==> src/rtl/regfile_pkg.sv <==
// Shared constants and types for the register-file write scheduler.
// Thirty-two registers, each tracked by a two-bit outstanding-producer counter.
package regfile_pkg;
  localparam int DATA_W   = 32;
  localparam int REG_W    = 5;
  localparam int NUM_REGS = 32;
  localparam int CNT_W    = 2;

  localparam logic [CNT_W-1:0] CNT_MAX = 2'd3;

  typedef logic [REG_W-1:0] reg_idx_t;

  localparam reg_idx_t REG_ZERO = '0;
endpackage

==> src/rtl/rr_arb2.sv <==
// Two-way round-robin arbiter. The pointer flop remembers which requester
// is favoured next and only advances when a grant is actually issued.
module rr_arb2 (
  input  logic clk,
  input  logic rst,
  input  logic req0,
  input  logic req1,
  output logic ready0,
  output logic ready1,
  output logic grant0,
  output logic grant1
);
  // ptr_reg = 0: wb0 favoured, 1: wb1 favoured
  logic ptr_reg;
  logic ptr_next;

  // Each ready looks only at the other requester, never at its own valid.
  assign ready0 = !(req1 && ptr_reg);
  assign ready1 = !(req0 && !ptr_reg);
  assign grant0 = req0 && ready0;
  assign grant1 = req1 && ready1;

  always_comb begin
    ptr_next = ptr_reg;
    if (grant0) begin
      ptr_next = 1'b1;
    end else if (grant1) begin
      ptr_next = 1'b0;
    end
  end

  always_ff @(posedge clk or posedge rst) begin
    if (rst) begin
      ptr_reg <= 1'b0;
    end else begin
      ptr_reg <= ptr_next;
    end
  end
endmodule

==> src/rtl/regfile_write_sched.sv <==
// Write-port scheduler and hazard scoreboard: arbitrates two writeback sources
// onto one register-file write port and tracks outstanding producers per register.
module regfile_write_sched
  import regfile_pkg::*;
(
  input  logic              clk,
  input  logic              rst,
  input  logic              iss_valid,
  input  logic [REG_W-1:0]  iss_reg,
  output logic              iss_ready,
  input  logic              wb0_valid,
  input  logic [REG_W-1:0]  wb0_reg,
  input  logic [DATA_W-1:0] wb0_data,
  output logic              wb0_ready,
  input  logic              wb1_valid,
  input  logic [REG_W-1:0]  wb1_reg,
  input  logic [DATA_W-1:0] wb1_data,
  output logic              wb1_ready,
  input  logic [REG_W-1:0]  rs_idx,
  input  logic [REG_W-1:0]  rt_idx,
  output logic              rs_busy,
  output logic              rt_busy,
  output logic              rf_regwrite,
  output logic [5:0]        rf_write_reg,
  output logic [DATA_W-1:0] rf_write_data,
  output logic              err_underflow
);
  logic grant0;
  logic grant1;

  rr_arb2 u_arb (
    .clk    (clk),
    .rst    (rst),
    .req0   (wb0_valid),
    .req1   (wb1_valid),
    .ready0 (wb0_ready),
    .ready1 (wb1_ready),
    .grant0 (grant0),
    .grant1 (grant1)
  );

  reg_idx_t          grant_reg;
  logic [DATA_W-1:0] grant_data;
  logic              regwrite_reg, regwrite_next;
  reg_idx_t          wreg_reg, wreg_next;
  logic [DATA_W-1:0] wdata_reg, wdata_next;
  logic              err_reg, err_next;
  logic [CNT_W-1:0]  cnt_reg [NUM_REGS];
  logic [NUM_REGS-1:0] uf_vec;
  logic              iss_fire;

  assign grant_reg  = grant0 ? wb0_reg  : wb1_reg;
  assign grant_data = grant0 ? wb0_data : wb1_data;

  // Writes to register 0 complete the handshake but never reach the file.
  always_comb begin
    regwrite_next = (grant0 || grant1) && (grant_reg != REG_ZERO);
    wreg_next     = wreg_reg;
    wdata_next    = wdata_reg;
    if (regwrite_next) begin
      wreg_next  = grant_reg;
      wdata_next = grant_data;
    end
  end

  always_ff @(posedge clk or posedge rst) begin
    if (rst) begin
      regwrite_reg <= 1'b0;
      wreg_reg     <= REG_ZERO;
      wdata_reg    <= '0;
      err_reg      <= 1'b0;
    end else begin
      regwrite_reg <= regwrite_next;
      wreg_reg     <= wreg_next;
      wdata_reg    <= wdata_next;
      err_reg      <= err_next;
    end
  end

  assign iss_ready = (cnt_reg[iss_reg] != CNT_MAX);
  assign iss_fire  = iss_valid && iss_ready && (iss_reg != REG_ZERO);

  genvar gi;
  generate
    for (gi = 0; gi < NUM_REGS; gi++) begin : g_cnt
      if (gi == 0) begin : g_zero
        assign cnt_reg[gi] = '0;
        assign uf_vec[gi]  = 1'b0;
      end else begin : g_live
        logic             inc;
        logic             dec;
        logic [CNT_W-1:0] cnt_next;

        assign inc = iss_fire && (iss_reg == reg_idx_t'(gi));
        assign dec = regwrite_reg && (wreg_reg == reg_idx_t'(gi));
        assign uf_vec[gi] = dec && (cnt_reg[gi] == '0);

        // A commit against an empty counter saturates at zero instead of wrapping.
        always_comb begin
          cnt_next = cnt_reg[gi];
          if (inc && !dec) begin
            cnt_next = cnt_reg[gi] + 1'b1;
          end else if (dec && !inc && (cnt_reg[gi] != '0)) begin
            cnt_next = cnt_reg[gi] - 1'b1;
          end
        end

        always_ff @(posedge clk or posedge rst) begin
          if (rst) begin
            cnt_reg[gi] <= '0;
          end else begin
            cnt_reg[gi] <= cnt_next;
          end
        end
      end
    end
  endgenerate

  assign err_next = err_reg || (|uf_vec);

  assign rs_busy       = (rs_idx != REG_ZERO) && (cnt_reg[rs_idx] != '0);
  assign rt_busy       = (rt_idx != REG_ZERO) && (cnt_reg[rt_idx] != '0);
  assign rf_regwrite   = regwrite_reg;
  assign rf_write_reg  = {1'b0, wreg_reg};
  assign rf_write_data = wdata_reg;
  assign err_underflow = err_reg;
endmodule
==> config.mk <==
export PLATFORM = asap7
export DESIGN_NAME = regfile_write_sched
export DESIGN_NICKNAME = d
export VERILOG_FILES = /design/src/rtl/regfile_pkg.sv /design/src/rtl/rr_arb2.sv /design/src/rtl/regfile_write_sched.sv
export SDC_FILE = /design/constraint.sdc
export NUM_CORES = 1
export LEC_CHECK = 0
export ABC_AREA = 0
export BUFFER_PORTS_ARGS = -buffer_cell BUFx2_ASAP7_75t_R
export CAP_MARGIN = 20
export CORE_AREA = 1 1 15.9 16.1
export CORNER = WC
export DETAILED_ROUTE_END_ITERATION = 12
export DIE_AREA = 0 0 16.9 17.1
export PLACE_DENSITY = 0.78
export RECOVER_POWER = 100
export SYNTH_ARGS = -nofsm -noshare
export SYNTH_HDL_FRONTEND = slang
export SYNTH_SLANG_ARGS = --single-unit
==> constraint.sdc <==
# times in ps, capacitances in fF
create_clock -name clk -period 670 [get_ports clk]
set_input_delay 134 -clock clk [delete_from_list [all_inputs] [get_ports clk]]
set_output_delay 134 -clock clk [all_outputs]
set_load 2 [all_outputs]
==> asap7_excerpts/config.mk <==
# From asap7/config.mk (excerpt)
# The design's config.mk overrides what is set with ?=.
export DONT_USE_CELLS          = *x1p*_ASAP7* *xp*_ASAP7*
export DONT_USE_CELLS          += SDF* ICG*
export IO_PLACER_H             ?= M4
export IO_PLACER_V             ?= M5
export MIN_ROUTING_LAYER       ?= M2
export MIN_CLK_ROUTING_LAYER   ?= M4
export MAX_ROUTING_LAYER       ?= M7
==> asap7_excerpts/tech.lef <==
# From asap7/lef/asap7_tech_1x_201209.lef (excerpt)
LAYER M1
  TYPE ROUTING ;
  DIRECTION VERTICAL ;
  PITCH 0.036 ;
  WIDTH 0.018 ;
END M1
LAYER M2
  TYPE ROUTING ;
  DIRECTION HORIZONTAL ;
  WIDTH 0.018 ;
  PITCH 0.045 0.036 ;
END M2
LAYER M3
  TYPE ROUTING ;
  DIRECTION VERTICAL ;
  PITCH 0.036 ;
  WIDTH 0.018 ;
END M3
LAYER M4
  TYPE ROUTING ;
  DIRECTION HORIZONTAL ;
  PITCH 0.048 ;
  WIDTH 0.024 ;
END M4
LAYER M5
  TYPE ROUTING ;
  DIRECTION VERTICAL ;
  PITCH 0.048 ;
  WIDTH 0.024 ;
END M5
LAYER M6
  TYPE ROUTING ;
  DIRECTION HORIZONTAL ;
  PITCH 0.064 ;
  WIDTH 0.032 ;
END M6
LAYER M7
  TYPE ROUTING ;
  DIRECTION VERTICAL ;
  PITCH 0.064 ;
  WIDTH 0.032 ;
  TYPE ROUTING ;
  DIRECTION VERTICAL ;
END M7
# From asap7/lef/asap7sc7p5t_28_R_1x_220121a.lef (excerpt)
SITE asap7sc7p5t
  CLASS CORE ;
  SIZE 0.054 BY 0.270 ;
END asap7sc7p5t
==> asap7_excerpts/setRC.tcl <==
# From asap7/setRC.tcl (excerpt)
# Resistance in kohm and capacitance in fF, per um of wire. Final timing uses extracted values instead.
set_layer_rc -layer M2 -resistance 4.62311E-02 -capacitance 1.84542E-01
set_layer_rc -layer M3 -resistance 3.63251E-02 -capacitance 1.53955E-01
set_layer_rc -layer M4 -resistance 2.03083E-02 -capacitance 1.89434E-01
set_layer_rc -layer M5 -resistance 1.93005E-02 -capacitance 1.71593E-01
set_layer_rc -layer M6 -resistance 1.18619E-02 -capacitance 1.76146E-01
set_layer_rc -layer M7 -resistance 1.25311E-02 -capacitance 1.47030E-01
set_wire_rc -signal -resistance 3.23151E-02 -capacitance 1.73323E-01
set_wire_rc -clock -resistance 5.13971E-02 -capacitance 1.44549E-01
==> asap7_excerpts/cells.lib <==
/* An excerpt, not the whole library; the values are those that the flow read. Cells: for some kinds
   of gate, the type with the most total area after synthesis of run 1. It also covers part of the
   worst setup path after synthesis of run 1. Delay tables are given for some arcs of that path.
   Further tables are examples, with their first few index points only. All files have the units and
   conditions of the first. Everything else is left out. */
/* asap7/lib/NLDM/asap7sc7p5t_AO_RVT_SS_nldm_211120.lib.gz */
library (asap7sc7p5t_AO_RVT_SS_nldm_211120) {
  delay_model : table_lookup;
  capacitive_load_unit (1,ff);
  leakage_power_unit : "1pW";
  time_unit : "1ps";
  voltage_unit : "1V";
  nom_temperature : 100;
  nom_voltage : 0.63;
  operating_conditions (PVT_0P63V_100C) {
    process : 1;
    temperature : 100;
    voltage : 0.63;
  }
  lu_table_template (delay_template_7x7_x1) {
    variable_1 : input_net_transition;
    variable_2 : total_output_net_capacitance;
  }
  cell (AO21x1_ASAP7_75t_R) {
    area : 0.08748;
    leakage_power () {
      value : 1595.57;
    }
    pin (Y) {
      direction : output;
      function : "(A1 * A2) + (B)";
    }
    pin (A1) {
      direction : input;
      capacitance : 0.514506;
    }
    pin (A2) {
      direction : input;
      capacitance : 0.528252;
    }
    pin (B) {
      direction : input;
      capacitance : 0.529141;
    }
  }
  cell (AOI21x1_ASAP7_75t_R) {
    area : 0.11664;
    pin (Y) {
      direction : output;
      function : "(!A1 * !B) + (!A2 * !B)";
      timing () {
        related_pin : "A2";
        timing_sense : negative_unate;
        timing_type : combinational;
        cell_rise (delay_template_7x7_x1) {
          index_1 ("5, 10, 20, 40, 80, 160, 320");
          index_2 ("0.36, 0.72, 1.44, 2.88, 5.76, 11.52, 23.04");
          values ( \
            "12.5109, 14.838, 19.4455, 28.5967, 46.8341, 83.2848, 156.095", \
            "13.9075, 16.2542, 20.8773, 30.0598, 48.3105, 84.7338, 157.555", \
            "16.424, 18.8221, 23.4439, 32.6812, 50.951, 87.3792, 160.26", \
            "19.9613, 22.8421, 28.1972, 37.7186, 55.9967, 92.5412, 165.263", \
            "24.6821, 28.2825, 34.9589, 46.445, 66.3129, 102.806, 175.137", \
            "30.551, 35.4307, 43.721, 58.2718, 82.5245, 122.307, 196.061", \
            "38.846, 44.9548, 55.9164, 74.4732, 104.993, 154.73, 236.706" \
          );
        }
      }
    }
    pin (A1) {
      direction : input;
      capacitance : 1.02945;
    }
    pin (A2) {
      direction : input;
      capacitance : 0.885352;
    }
    pin (B) {
      direction : input;
      capacitance : 1.06635;
    }
  }
}
/* asap7/lib/NLDM/asap7sc7p5t_INVBUF_RVT_SS_nldm_220122.lib.gz */
library (asap7sc7p5t_INVBUF_RVT_SS_nldm_211120) {
  lu_table_template (delay_template_7x7_x1) {
    variable_1 : input_net_transition;
    variable_2 : total_output_net_capacitance;
  }
  cell (BUFx12f_ASAP7_75t_R) {
    area : 0.26244;
    pin (Y) {
      direction : output;
      function : "A";
      timing () {
        related_pin : "A";
        timing_sense : positive_unate;
        timing_type : combinational;
        cell_fall (delay_template_7x7_x1) {
          index_1 ("5, 10, 20, 40, 80, 160, 320");
          index_2 ("5.76, 11.52, 23.04, 46.08, 92.16, 184.32, 368.64");
          values ( \
            "23.6918, 27.183, 32.9669, 43.2012, 62.624, 100.929, 177.244", \
            "25.4986, 28.969, 34.8363, 45.0602, 64.4995, 102.77, 179.099", \
            "29.0593, 32.5401, 38.3437, 48.5893, 68.0338, 106.332, 182.655", \
            "35.9052, 39.4659, 45.3064, 55.5714, 74.96, 113.255, 189.539", \
            "45.8674, 49.6192, 55.7432, 66.1975, 85.6424, 123.823, 200.111", \
            "59.0847, 63.2252, 69.7302, 80.5908, 100.303, 138.447, 214.637", \
            "76.0352, 80.6907, 87.8992, 99.342, 119.361, 157.613, 233.772" \
          );
        }
      }
    }
    pin (A) {
      direction : input;
      capacitance : 2.17579;
    }
  }
}
/* asap7/lib/NLDM/asap7sc7p5t_OA_RVT_SS_nldm_211120.lib.gz */
library (asap7sc7p5t_OA_RVT_SS_nldm_211120) {
  cell (OA21x2_ASAP7_75t_R) {
    area : 0.10206;
    leakage_power () {
      value : 2495.68;
    }
    pin (Y) {
      direction : output;
      function : "(A1 * B) + (A2 * B)";
    }
    pin (A1) {
      direction : input;
      capacitance : 0.513005;
    }
    pin (A2) {
      direction : input;
      capacitance : 0.542924;
    }
    pin (B) {
      direction : input;
      capacitance : 0.531608;
    }
  }
}
/* asap7/lib/NLDM/asap7sc7p5t_SEQ_RVT_SS_nldm_220123.lib */
library (asap7sc7p5t_SEQ_RVT_SS_nldm_220123) {
  power_lut_template (passive_power_template_7x1) {
    variable_1 : input_transition_time;
  }
  cell (DFFASRHQNx1_ASAP7_75t_R) {
    area : 0.37908;
    leakage_power () {
      value : 4004.39;
    }
    pin (QN) {
      direction : output;
      function : "IQN";
    }
    pin (CLK) {
      direction : input;
      capacitance : 0.433982;
      internal_power () {
        when : "(!D * !RESETN * !SETN * !QN)";
        rise_power (passive_power_template_7x1) {
          index_1 ("5, 10");
          values ( \
            "0.212268, 0.210696" \
          );
        }
      }
    }
    pin (D) {
      direction : input;
      capacitance : 0.527811;
    }
    pin (RESETN) {
      direction : input;
      capacitance : 0.704025;
    }
    pin (SETN) {
      direction : input;
      capacitance : 1.02641;
    }
    ff (IQN,IQNN) {
      clear : "!SETN";
      clocked_on : "CLK";
      next_state : "!D";
      preset : "!RESETN";
    }
  }
}
/* asap7/lib/NLDM/asap7sc7p5t_SIMPLE_RVT_SS_nldm_211120.lib.gz */
library (asap7sc7p5t_SIMPLE_RVT_SS_nldm_211120) {
  lu_table_template (delay_template_7x7_x1) {
    variable_1 : input_net_transition;
    variable_2 : total_output_net_capacitance;
  }
  cell (AND3x1_ASAP7_75t_R) {
    area : 0.08748;
    leakage_power () {
      value : 1507.8;
    }
    pin (Y) {
      direction : output;
      function : "(A * B * C)";
    }
    pin (A) {
      direction : input;
      capacitance : 0.548668;
    }
    pin (B) {
      direction : input;
      capacitance : 0.511133;
    }
    pin (C) {
      direction : input;
      capacitance : 0.510343;
    }
  }
  cell (NAND2x1_ASAP7_75t_R) {
    area : 0.08748;
    pin (Y) {
      direction : output;
      function : "(!A) + (!B)";
      timing () {
        related_pin : "A";
        timing_sense : negative_unate;
        timing_type : combinational;
        cell_fall (delay_template_7x7_x1) {
          index_1 ("5, 10, 20, 40, 80, 160, 320");
          index_2 ("0.72, 1.44, 2.88, 5.76, 11.52, 23.04, 46.08");
          values ( \
            "10.402, 13.6025, 19.934, 32.554, 57.7606, 108.158, 208.919", \
            "12.0322, 15.2586, 21.6163, 34.2424, 59.4611, 109.865, 210.637", \
            "14.6827, 18.1063, 24.5065, 37.1576, 62.3612, 112.783, 213.525", \
            "18.3263, 22.4295, 29.7093, 42.6, 67.7948, 118.3, 218.948", \
            "23.3257, 28.7459, 37.6811, 52.6073, 78.271, 128.941, 229.611", \
            "28.8695, 36.6375, 48.7152, 67.6634, 98.083, 150.588, 250.867", \
            "33.6787, 45.0014, 62.3365, 88.6727, 127.749, 188.975, 294.827" \
          );
        }
      }
    }
    pin (A) {
      direction : input;
      capacitance : 0.924899;
    }
    pin (B) {
      direction : input;
      capacitance : 0.924444;
    }
  }
}
# Yosys cells after proc, flatten, opt, wreduce, memory -nomap -nowiden

Cells that the tools add are included.

Register bits after elaboration: 102
Bits of input ports: 94
Logic and storage cells: 605

$add $sub $neg: 62
Magnitude comparators: 3
Equality and inequality tests: 63
Mux-type cells: 75
Bitwise logic cells: 3
Reduce and logical (&&, ||, !) cells: 363

Operators by type and width:

| cell                                                                   | number |
|---|---|
| 1-bit logical AND                                                      | 195 |
| 5-bit equality test (second input constant)                            | 32 |
| 2-bit two-way mux                                                      | 68 |
| 2-bit nonzero test                                                     | 65 |
| 5-bit by 4-bit equality test with 1-bit output (second input constant) | 16 |
| 1-bit zero test                                                        | 65 |
| 2-bit by 1-bit adder with 2-bit output (second input constant)         | 31 |
| 2-bit zero test                                                        | 31 |
| 2-bit by 1-bit subtractor with 2-bit output (second input constant)    | 31 |
| 5-bit by 3-bit equality test with 1-bit output (second input constant) | 8 |
| 32-bit two-way mux                                                     | 1 |
| 31-bit OR reduction                                                    | 1 |
| 2-bit binary-select mux with 5-bit select                              | 3 |
| 5-bit by 2-bit equality test with 1-bit output (second input constant) | 4 |
| 5-bit nonzero test                                                     | 4 |
| 6-bit >= comparator (second input constant)                            | 3 |
| 5-bit inverter with 6-bit output                                       | 3 |
| 5-bit by 1-bit equality test with 1-bit output (second input constant) | 2 |
| 5-bit two-way mux                                                      | 1 |
| 1-bit logical OR                                                       | 2 |
| 1-bit two-way mux                                                      | 2 |
| 2-bit != test (second input constant)                                  | 1 |

# Longest topological paths before layout

Gate-level depths: netlist of run 1.

Depth after elaboration: 13
Gate-level depth with buffers: 13
Mapped depth without buffers: 8

# Hierarchy

Synthesis of run 1 repeated with hierarchy kept, for this count alone.

Cells, all modules: 989
Area, all modules: 119.906 sq um

By module, submodules not included:

| module              | instances | cells each | area each (sq um) |
|---|---|---|---|
| regfile_write_sched | 1         | 980        | 118.798 |
| rr_arb2             | 1         | 9          | 1.108 |

# Worst setup path after synthesis of run 1

Ideal clock, no wire load.

Path kind: input port to output port
From: input port iss_reg[1]
To: output port iss_ready
Data arrival time: 480.4 ps
Data required time: 536.0 ps
Path slack: 55.6 ps
Stages on the path: 11
Buffers on the path: 5
Cell sequence: BUFx12f -> BUFx12f -> NAND2x1 -> OA211x2 -> OA33x2 -> AND2x2 -> AND3x2 -> BUFx6f -> BUFx12f -> BUFx6f -> AOI21x1

Word-level cells in the longest chain between the ends: 5

Ends and longest elaborated chain:

| item                                                   | line                      | source |
|---|---|---|
| from (decl)                                            | regfile_write_sched.sv:9  | `input logic [REG_W-1:0] iss_reg,` |
| 5-bit inverter with 6-bit output (not written as such) | regfile_write_sched.sv:80 | `assign iss_ready = (cnt_reg[iss_reg] != CNT_MAX);` |
| 2-bit binary-select mux with 5-bit select              | regfile_write_sched.sv:80 |  |
| 2-bit two-way mux (not written as such) (2 in series)  | regfile_write_sched.sv:80 |  |
| 2-bit != test                                          | regfile_write_sched.sv:80 |  |
| to (decl)                                              | regfile_write_sched.sv:10 | `output logic iss_ready,` |

No other way between the ends. The select of a mux whose other input is x is not followed.

# Final worst setup path of run 1

From: register cnt_reg[30] in the netlist's numbering
To: output port iss_ready

Word-level cells in the longest chain between the ends: 4

Ends and longest elaborated chain:

| item                                                  | line                       | source |
|---|---|---|
| from (decl)                                           | regfile_write_sched.sv:48  | `logic [CNT_W-1:0] cnt_reg [NUM_REGS];` |
| from (signal, indexed assignment)                     | regfile_write_sched.sv:112 | `cnt_reg[gi] <= cnt_next;` |
| 2-bit binary-select mux with 5-bit select             | regfile_write_sched.sv:80  |  |
| 2-bit two-way mux (not written as such) (2 in series) | regfile_write_sched.sv:80  |  |
| 2-bit != test                                         | regfile_write_sched.sv:80  |  |

No other way between the ends. The select of a mux whose other input is x is not followed.

# Use of the excerpt's cells after synthesis of run 1

Cells by type:

| cell type        | number | area of all instances (sq um) |
|---|---|---|
| DFFASRHQNx1      | 102    | 38.666 |
| AND3x1           | 88     | 7.698 |
| AO21x1           | 82     | 7.173 |
| OA21x2           | 64     | 6.532 |
| NAND2x1          | 63     | 5.511 |
| AOI21x1          | 18     | 2.100 |
| BUFx12f          | 3      | 0.787 |
| other types (31) | 556    | 50.928 |
| all cells        | 976    | 119.396 |

# Slew, load and delay along the worst setup path after synthesis of run 1

Ideal clock, no wire load.

Path kind: input port to output port
Arrival at the input port: 134.0 ps

Arc by arc:

| cell type | arc     | edge in and out | input transition (ps) | fanout | load capacitance (fF) | arc delay (ps) |
|---|---|---|---|---|---|---|
| BUFx12f   | A -> Y  | rise -> rise    | 0.0                   | 8      | 8.36                  | 20.8 |
| BUFx12f   | A -> Y  | rise -> rise    | 17.2                  | 10     | 7.86                  | 26.9 |
| NAND2x1   | A -> Y  | rise -> fall    | 16.6                  | 1      | 0.36                  | 12.1 |
| OA211x2   | B -> Y  | fall -> fall    | 22.9                  | 1      | 0.49                  | 54.5 |
| OA33x2    | B2 -> Y | fall -> fall    | 19.6                  | 1      | 0.49                  | 55.7 |
| AND2x2    | B -> Y  | fall -> fall    | 21.7                  | 1      | 0.55                  | 31.4 |
| AND3x2    | A -> Y  | fall -> fall    | 11.3                  | 1      | 1.12                  | 25.4 |
| BUFx6f    | A -> Y  | fall -> fall    | 12.3                  | 9      | 6.71                  | 30.4 |
| BUFx12f   | A -> Y  | fall -> fall    | 18.6                  | 10     | 5.98                  | 28.7 |
| BUFx6f    | A -> Y  | fall -> fall    | 13.0                  | 10     | 9.10                  | 32.9 |
| AOI21x1   | A2 -> Y | fall -> rise    | 22.5                  | 1      | 2.00                  | 27.6 |

Data arrival time: 480.4 ps
Data required time: 536.0 ps
Path slack: 55.6 ps

==> results of run 1 <==
## cell families after synthesis
| logic type | synth area share (%) |
|---|---|
| simple gates | 27.60 |
| compound gates | 29.27 |
| buf+inv | 9.733 |
| flops | 32.38 |
| xor+xnor | 0.9403 |
| other cells | 0.07327 |
## what timing repair did
item | in CTS | in global routing
endpoints found under the setup margin | 1 | 3
setup buffers | 4 | 7
resized for setup | 0 | 3
pin swaps | 0 | 1
hold buffers | 0 | 0
## metal layers
layer  vias to the layer above  global-route usage (%)
M2                        5428                   28.27
M6                           0                       0
M3                         950                   23.20
M1                        3776                       -
M7                           -                       0
M5                           2                   2.619
M4                          92                   4.980
## power breakdown
part           internal (mW)  total (mW)  switching, mW  leakage (nW)
Sequential             0.164       0.218         0.0536           241
Combinational          0.115       0.231          0.114          1110
Clock                 0.0254      0.0810         0.0555          29.0
Total                  0.304       0.529          0.223          1380
## cell type report
type / count / share of cell area, %
well taps: 110 / 2.354
clock inverters: 7 / 0.7063
repair buffers: 181 / 9.974
flip-flops and latches: 102 / 28.38
clock buffers: 9 / 0.6742
tie cells: 103 / 3.307
multi-input cells: 681 / 50.74
inverters: 120 / 3.863
## worst max-delay path, stage by stage, from the launching register on
cell and delay, ps:
DFFASRHQNx1 128, INVx1 36, OA211x2 54, OA33x2 63, AND2x4 31, AND3x4 51
AOI21x1 25, BUFx3 33
## worst max path at each step
| stage | to | slack (ps) | cells after the start |
|---|---|---|---|
| 6_report | iss_ready | 8 | 7 |
| 5_1_grt | iss_ready | -1 | 7 |
| 4_1_cts | iss_ready | 0.2 | 7 |
| 3_5_place_dp | cnt_reg[60] | 6 | 11 |
| 3_3_place_gp | cnt_reg[60] | 11 | 11 |
| 2_1_floorplan | iss_ready | 56 | 11 |
## placed cells by master (no fill, tap or decap), types with 6 or more instances in the layout
master       instances
BUFx2              170
INVx1              119
DFFASRHQNx1        102
TIEHIx1            102
AND3x1              88
AO21x1              82
OA21x2              64
NAND2x1             63
OAI21x1             50
OR2x2               49
OR3x1               48
AND2x2              40
OA211x2             40
OR4x1               22
NOR2x1              22
AOI21x1             18
AO22x1              13
AO33x2              13
NOR3x1              11
AO32x1              11
BUFx4                9
OA33x2               8
AOI22x1              7
BUFx3                7
XOR2x2               6
## cell usage after synthesis (all sizes together) (13+ instances only)
cell type / n
NAND2: 63
DFFASRHQN: 102
AND3: 89
OR2: 49
OR4: 22
NOR2: 22
OR3: 48
INV: 120
AO33: 13
BUF: 71
AO21: 82
OAI21: 50
OA211: 40
OA21: 64
AO22: 13
AOI21: 18
AND2: 41
## stage by stage
step                std cells  setup slack, ps
global placement         1286            10.56
global route             1313           -1.494
finish                   1313            8.119
detailed placement       1286            5.688
floorplan                1077            55.57
CTS                      1306           0.1573
==> out/metrics.cfg, run 1 <==
[worst_hold_path]
whs_endpoint = u_arb.ptr_reg
min_from = wb1_valid
whs_path_depth = 2
hp-class = input port to flop

[synth]
synth_top_area_share_pct = 32.38
synth_cell_types = 38
ys_dominant_reg_cell = DFFASRHQNx1
ys_async_sr_fraction_pct = 100.0
ys_ff_latch = 102
netlist_area_um2 = 119.4
synthTopCellsByArea = DFFASRHQNx1, AND3x1, AO21x1, OA21x2, OAI21x1
synth_area_leader_cell = DFFASRHQNx1
yosysSeqAreaShare_pct = 32.38
netlist_instances = 976
synth_warnings = 1
syn_avg_cell_area_um2 = 0.1223

[sta]
tns_ps = 0
fin_skew_ps = 10.41
rsz0062_at_grt = yes
max_freq_mhz = 1511
maxSlewHeadroom_pct = -148.7
whs_ps = 44.75
period_minus_slack_ps = 661.9
finalSetupViolations = 0
drv_slew = 59
hold_viol_final = 0
tightest_slew_ps = 795.7
finalCritPeriodShare_pct = 98.79

[worst_setup_path]
timing.rr.end = cnt_reg[36]
regToRegSetupSlack_ps = 67
crit_start = cnt_reg[30]
crit_fanout = 14
reg2regPathDepth = 9
cp-end-kind = primary output
crit_arrival_ps = 528
start_kind = flop
reg2reg_from = cnt_reg[34]
crit_required_ps = 536
path_class = flop to primary output

[global_routing]
grt_overflow = 0
grt_start_max_net_pins = 59
grt_pass1_vias = 9003
grt_pass1_wl_um = 4522
grt_usage_pct = 12.01

[clock_network]
cts_tree = built
insertion_delay_ps = 104
cts_max_path_buffers = 2
cts_sinks = 102
cts_buffers = 9
root_buffer = BUFx4
clkTransAtPathRegs_ps = 53
cts_max_level = 3

[job]
max-cap-violations = 1

[floorplan]
die_x_um = 16.90
coreArea_um2 = 220.5
std_cell_rows = 55
ios = 139
die_y_um = 17.10
dieArea_um2 = 289.0
initial_core_util_pct = 54.14

[routing]
drcViolationCount = 0
wl_m2_um = 977
totalWireLength_um = 2932
highest_layer = M6
drt-initial-drc-count = 257
drt_pass1_iterations = 4
antenna_left = 0
wl_m3_um = 1396
vias_per_cell = 7.805
vias = 10248
dr_wl_m4_um = 479
wl_per_cell_um = 2.233

[power_and_ir_drop]
powerDensity_nw_per_um2 = 3886
power_leakage_nw = 1381
report.power.total_mw = 0.5294
max-vdd-ir-drop_mv = 1.437

[placement]
placed_area_um2 = 133.6
hpwl_um = 2231
place.gp.congestion = 0.6107
port_buffers = 137

[finish]
num_antenna_cells = 0
multi_input_area_um2 = 69.12
nets = 1292
areaGrowthSynthToFinish_pct = 14.10
nFillCells = 1231
largest_reg_flops = 62
regArea_um2 = 38.67
final_area_um2 = 136.2
drive_gt1_share_pct = 35.00
fin_util_pct = 61.78

[status]
outcome = finished with violations
violations = capacitance limit, slew limit

Note: power is estimated with default switching activity, not from simulation.
==> inputs of run 2 (changes only) <==
--- a/config.mk
+++ b/config.mk
@@ -8,10 +8,10 @@
 export ABC_AREA = 0
 export BUFFER_PORTS_ARGS = -buffer_cell BUFx2_ASAP7_75t_R
 export CAP_MARGIN = 20
-export CORE_AREA = 1 1 15.9 16.1
+export CORE_AREA = 1 1 16.7 15.3
 export CORNER = WC
 export DETAILED_ROUTE_END_ITERATION = 12
-export DIE_AREA = 0 0 16.9 17.1
+export DIE_AREA = 0 0 17.7 16.3
 export PLACE_DENSITY = 0.78
 export RECOVER_POWER = 100
 export SYNTH_ARGS = -nofsm -noshare
==> constraint.sdc (replaced) <==
# times in ps, capacitances in fF
create_clock -name clk -period 680 [get_ports clk]
set_input_delay 136 -clock clk [delete_from_list [all_inputs] [get_ports clk]]
set_output_delay 136 -clock clk [all_outputs]
set_load 2 [all_outputs]
==> run 2 against run 1 <==
Effect of this change:
- the run still ends with capacitance limit, slew limit unresolved
- die area fell by 0.17%
- worst setup slack improved by 7.6 ps
- sequential share of layout area barely moved
- sequential cell count did not move
- worst hold slack improved by 1.7 ps
- sequential power barely moved
- critical path depth did not move
- critical path type unchanged
- critical endpoint unchanged
- largest cell class unchanged
==> out/metrics.cfg, run 2 (synthesized netlist as in run 1, its figures left out) <==
[finish]
finalNonFillerCells = 1308
largest_reg_flops = 62
num_antenna_cells = 0
areaGrowthSynthToFinish_pct = 14.16
nets = 1293
fin_util_pct = 62.00
layout_commonest_cell = BUFx2
drive_gt1_share_pct = 35.05
layout_common_cells = BUFx2, INVx1, DFFASRHQNx1, TIEHIx1, AND3x1

[clock_network]
cts_tree = built
cts_buffers = 9
cts_max_level = 3
root_buffer = BUFx4
clkTransAtPathRegs_ps = 54
ctsHoldBuffers = 0
cts_max_path_buffers = 2
insertion_delay_ps = 103
cts_sinks = 102

[global_routing]
grt_usage_pct = 11.93
grt_pass1_vias = 8897
grt_overflow = 0
grt_pass1_wl_um = 4507
grt_start_max_net_pins = 54

[status]
violations = capacitance limit, slew limit
outcome = finished with violations

[worst_hold_path]
whs_path_depth = 2
hp-class = input port to flop

[sta]
finalCritPeriodShare_pct = 97.69
hold_viol_final = 0
whs_ps = 46.44
max_freq_mhz = 1505
rsz0062_at_grt = no
period_minus_slack_ps = 664.3
fin_skew_ps = 9.130
maxSlewHeadroom_pct = -133.0
tightest_slew_ps = 745.7
drv_slew = 105
finalSetupViolations = 0
tns_ps = 0
setup_slack_ps = 15.73

[routing]
totalWireLength_um = 2866
vias = 9977
vias_per_cell = 7.628
drt-initial-drc-count = 339
wl_per_cell_um = 2.191
drcViolationCount = 0
antenna_left = 0
drt_pass1_iterations = 5

[worst_setup_path]
crit_arrival_ps = 528
crit_slowest_cell = DFFASRHQNx1
reg2regPathDepth = 10
slowest_delay_ps = 136
crit_chain = NAND2x1 -> OA211x2 -> OA33x2 -> AND2x2 -> AND3x4 -> AOI21x1 -> BUFx3
start_kind = flop
path_class = flop to primary output
crit_required_ps = 544
cp-end-kind = primary output
crit_fanout = 10

[placement]
place.gp.congestion = 0.6393
hpwl_um = 2213
dpl.cell_count = 1290
place_ws_ps = -6.050
port_buffers = 137

[floorplan]
dieArea_um2 = 288.5
die_y_um = 16.30
initial_core_util_pct = 54.30
die_x_um = 17.70
ios = 139
std_cell_rows = 52
coreArea_um2 = 219.9

[power_and_ir_drop]
powerDensity_nw_per_um2 = 3790
max-vdd-ir-drop_mv = 1.423
power_leakage_nw = 1382

[job]
max-cap-violations = 1

[run 2: final timing paths]
| kind | startpoint | slack (ps) | endpoint |
|---|---|---|---|
| max | cnt_reg[18] | 16 | iss_ready |
| min | wb1_valid | 46 | u_arb.ptr_reg |
| max reg2reg | cnt_reg[18] | 76 | cnt_reg[5] |
| min reg2reg | u_arb.ptr_reg | 91 | u_arb.ptr_reg |
| max in group asynchronous | rst | 58 | cnt_reg[53] |
| min in group asynchronous | rst | 242 | cnt_reg[20] |
[run 2: area by class of cell]
| cell class | instances | area (um^2) |
|---|---|---|
| tie cells | 103 | 4.505 |
| fillers | 1214 | 83.56 |
| well taps | 104 | 3.033 |
| repair buffers | 182 | 13.66 |
| clock inverters | 6 | 1.123 |
| multi-input cells | 681 | 69.07 |
| flip-flops and latches | 102 | 38.67 |
| clock buffers | 10 | 0.9914 |
| inverters | 120 | 5.263 |
[run 2: per-layer routing]
| layer | GRT usage [%] | part of all wire, % | wire length [um] | vias up |
|---|---|---|---|---|
| M2 | 28.32 | 35 | 1001 | 5364 |
| M6 | 0 | 0 | 0 | 0 |
| M4 | 6.233 | 17 | 497 | 53 |
| M3 | 22.75 | 47 | 1335 | 782 |
| M5 | 1.174 | 1.1 | 31 | 0 |
| M1 | - | - | - | 3778 |
| M7 | 0 | 0 | 0 | - |
[run 2: critical path, delay by kind of cell, from the launching register on]
family	cells	cell delay, ps
compound gates	3	145
buf+inv	1	34
simple gates	3	107
flops	1	136
[run 2: what timing repair did]
item	4_1_cts	5_1_grt
endpoints found under the setup margin	1	2
resized for setup	2	4
hold endpoints to repair	0	0
setup buffers	0	2
[run 2: through the flow]
step | power [mW] | instance area [um^2]
2_1_floorplan | 0.3988 | 123.8
3_3_place_gp | 0.4360 | 134.3
3_5_place_dp | 0.4387 | 134.3
4_1_cts | 0.5168 | 136.5
5_1_grt | 0.5349 | 136.3
6_report | 0.5166 | 136.3
[run 2: report_power, final]
part	leakage, nW	switching [mW]	total, mW	internal [mW]
Combinational	1110	0.109	0.221	0.111
Sequential	241	0.0537	0.215	0.161
Clock	29.4	0.0545	0.0806	0.0260
==> inputs of run 3 (changes only) <==
--- a/config.mk
+++ b/config.mk
@@ -12,8 +12,9 @@
 export CORNER = WC
 export DETAILED_ROUTE_END_ITERATION = 12
 export DIE_AREA = 0 0 17.7 16.3
-export PLACE_DENSITY = 0.78
+export PLACE_DENSITY = 0.8
 export RECOVER_POWER = 100
+export REMOVE_ABC_BUFFERS = 1
 export SYNTH_ARGS = -nofsm -noshare
 export SYNTH_HDL_FRONTEND = slang
 export SYNTH_SLANG_ARGS = --single-unit
==> run 3 against run 2 <==
Effect of this change:
- wire length is 3.1% higher
- the run still ends with capacitance limit, slew limit unresolved
- cell count rose by 0.15%
- total power up 2.7%
- via count increased by 2.1%
- highest routed layer is now M7
- combinational power is 6% higher
- clock skew down 0.28 ps
- sequential cell count unchanged
- sequential power is 3% lower
- utilization grew 0.39 points
==> out/metrics.cfg, run 3 (synthesized netlist as in run 1, its figures left out) <==
[clock_network]
root_buffer = BUFx4
cts_max_level = 3
ctsHoldBuffers = 0
clkTransAtPathRegs_ps = 54
cts_max_path_buffers = 2
insertion_delay_ps = 103
cts_tree = built
cts_buffers = 9
cts_sinks = 102

[worst_hold_path]
hp-class = input port to flop

[global_routing]
grt_pass1_vias = 8896
grt_pass1_wl_um = 4495
grt_usage_pct = 11.95
grt_start_max_net_pins = 60
grt_overflow = 0

[sta]
maxSlewHeadroom_pct = -145.3
rsz0062_at_grt = no
finalCritPeriodShare_pct = 98.49
hold_viol_final = 0
tightest_slew_ps = 785.0
max_freq_mhz = 1493
fin_skew_ps = 8.850
whs_ps = 46.13
setup_slack_ps = 10.24
drv_slew = 60
period_minus_slack_ps = 669.8
finalSetupViolations = 0

[placement]
place_ws_ps = -7.888
place.gp.congestion = 0.6404
port_buffers = 137
dpl.cell_count = 1279
hpwl_um = 2270

[routing]
antenna_left = 0
vias_per_cell = 7.773
wl_per_cell_um = 2.256
dr_wl_m4_um = 531
wl_m2_um = 987
totalWireLength_um = 2956
vias = 10183
drcViolationCount = 0
drt_pass1_iterations = 4
wl_m3_um = 1376
drt-initial-drc-count = 264

[power_and_ir_drop]
power_leakage_nw = 1385
power_frac_seq_pct = 39.3
pwr-share-comb_pct = 44.3
swShare_pct = 42.36
p_sw_mw = 0.2248
report.power.total_mw = 0.5307
p_int_mw = 0.3045
pwr-share-clk_pct = 16.4
powerDensity_nw_per_um2 = 3869
max-vdd-ir-drop_mv = 2.318

[floorplan]
die_y_um = 16.30
die_x_um = 17.70
dieArea_um2 = 288.5
ios = 139
coreArea_um2 = 219.9
initial_core_util_pct = 54.30
std_cell_rows = 52

[worst_setup_path]
crit_required_ps = 544
start_kind = flop
path_class = flop to primary output
crit_arrival_ps = 534
crit_fanout = 14
cp-end-kind = primary output

[finish]
finalNonFillerCells = 1310
nets = 1295
areaGrowthSynthToFinish_pct = 14.89
layout_commonest_cell = BUFx2
layout_common_cells = BUFx2, INVx1, DFFASRHQNx1, TIEHIx1, AND3x1
drive_gt1_share_pct = 35.16
largest_reg_flops = 62
num_antenna_cells = 0

[status]
violations = capacitance limit, slew limit
outcome = finished with violations

[job]
max-cap-violations = 1

## run 3: cell types whose count changed in the layout (fill, tap and decap cells not counted), moves of 2 or more
| cell | delta |
|---|---|
| CKINVDCx6p67 | +2 |
| BUFx2 | +3 |
| INVx6 | -2 |
| BUFx3 | -2 |
| CKINVDCx10 | +3 |
## run 3: metrics by stage
| stage | area, um^2 | util, % | setup TNS, ps |
|---|---|---|---|
| finish | 137.2 | 62.39 | 0 |
| global route | 137.2 | 62.39 | 0 |
| CTS | 136.5 | 62.10 | 0 |
| global placement | 133.3 | 60.65 | -3.424 |
| detailed placement | 133.3 | 60.65 | -43.12 |
| floorplan | 117.4 | - | -12283 |
## run 3: worst paths after layout
check / from / end / slack, ps / cells past startpoint
setup / recovery: cnt_reg[30] / iss_ready / 10 / 7
hold / removal: wb1_valid / u_arb.ptr_reg / 46 / 2
setup reg to reg: cnt_reg[51] / cnt_reg[42] / 96 / 9
hold reg to reg: u_arb.ptr_reg / u_arb.ptr_reg / 91 / 1
max in group asynchronous: rst / cnt_reg[13] / 88 / 3
min in group asynchronous: rst / rf_write_data[26] / 240 / 2
## run 3: power groups by stage
stage	clock network, mW	logic, mW	registers [mW]
after floorplan	0	0.165	0.211
after global placement	0	0.218	0.216
after detailed placement	0	0.221	0.216
after CTS	0.0874	0.227	0.210
after global routing	0.0908	0.245	0.211
final	0.0871	0.235	0.208
## run 3: critical path: stages (launching register included)
cell and delay [ps]:
DFFASRHQNx1 125, INVx1 37, OA211x2 53, OA33x2 63
AND2x2 34, AND3x4 51, AOI21x1 27, BUFx2 38
## run 3: cell type report
class                           count  area, um^2
Sequential cell                   102       38.67
Fill cell                        1226       82.70
Clock inverter                      7       1.939
Clock buffer                        9      0.9185
Tie cell                          103       4.505
Inverter                          120       5.263
Multi-Input combinational cell    681       69.07
Timing Repair Buffer              184       13.78
Tap cell                          104       3.033
## run 3: routing by layer
metal	global-route usage (%)	share of wire [%]	up-vias
M6	0	0.24	2
M2	26.88	33	5411
M1	-	-	3782
M3	23.32	47	924
M4	6.272	18	57
M7	0.2179	0.20	-
M5	1.924	1.6	7
## run 3: what timing repair did
item	in CTS	in global routing
setup endpoints to repair	1	3
setup buffers	3	12
resized for setup	2	3
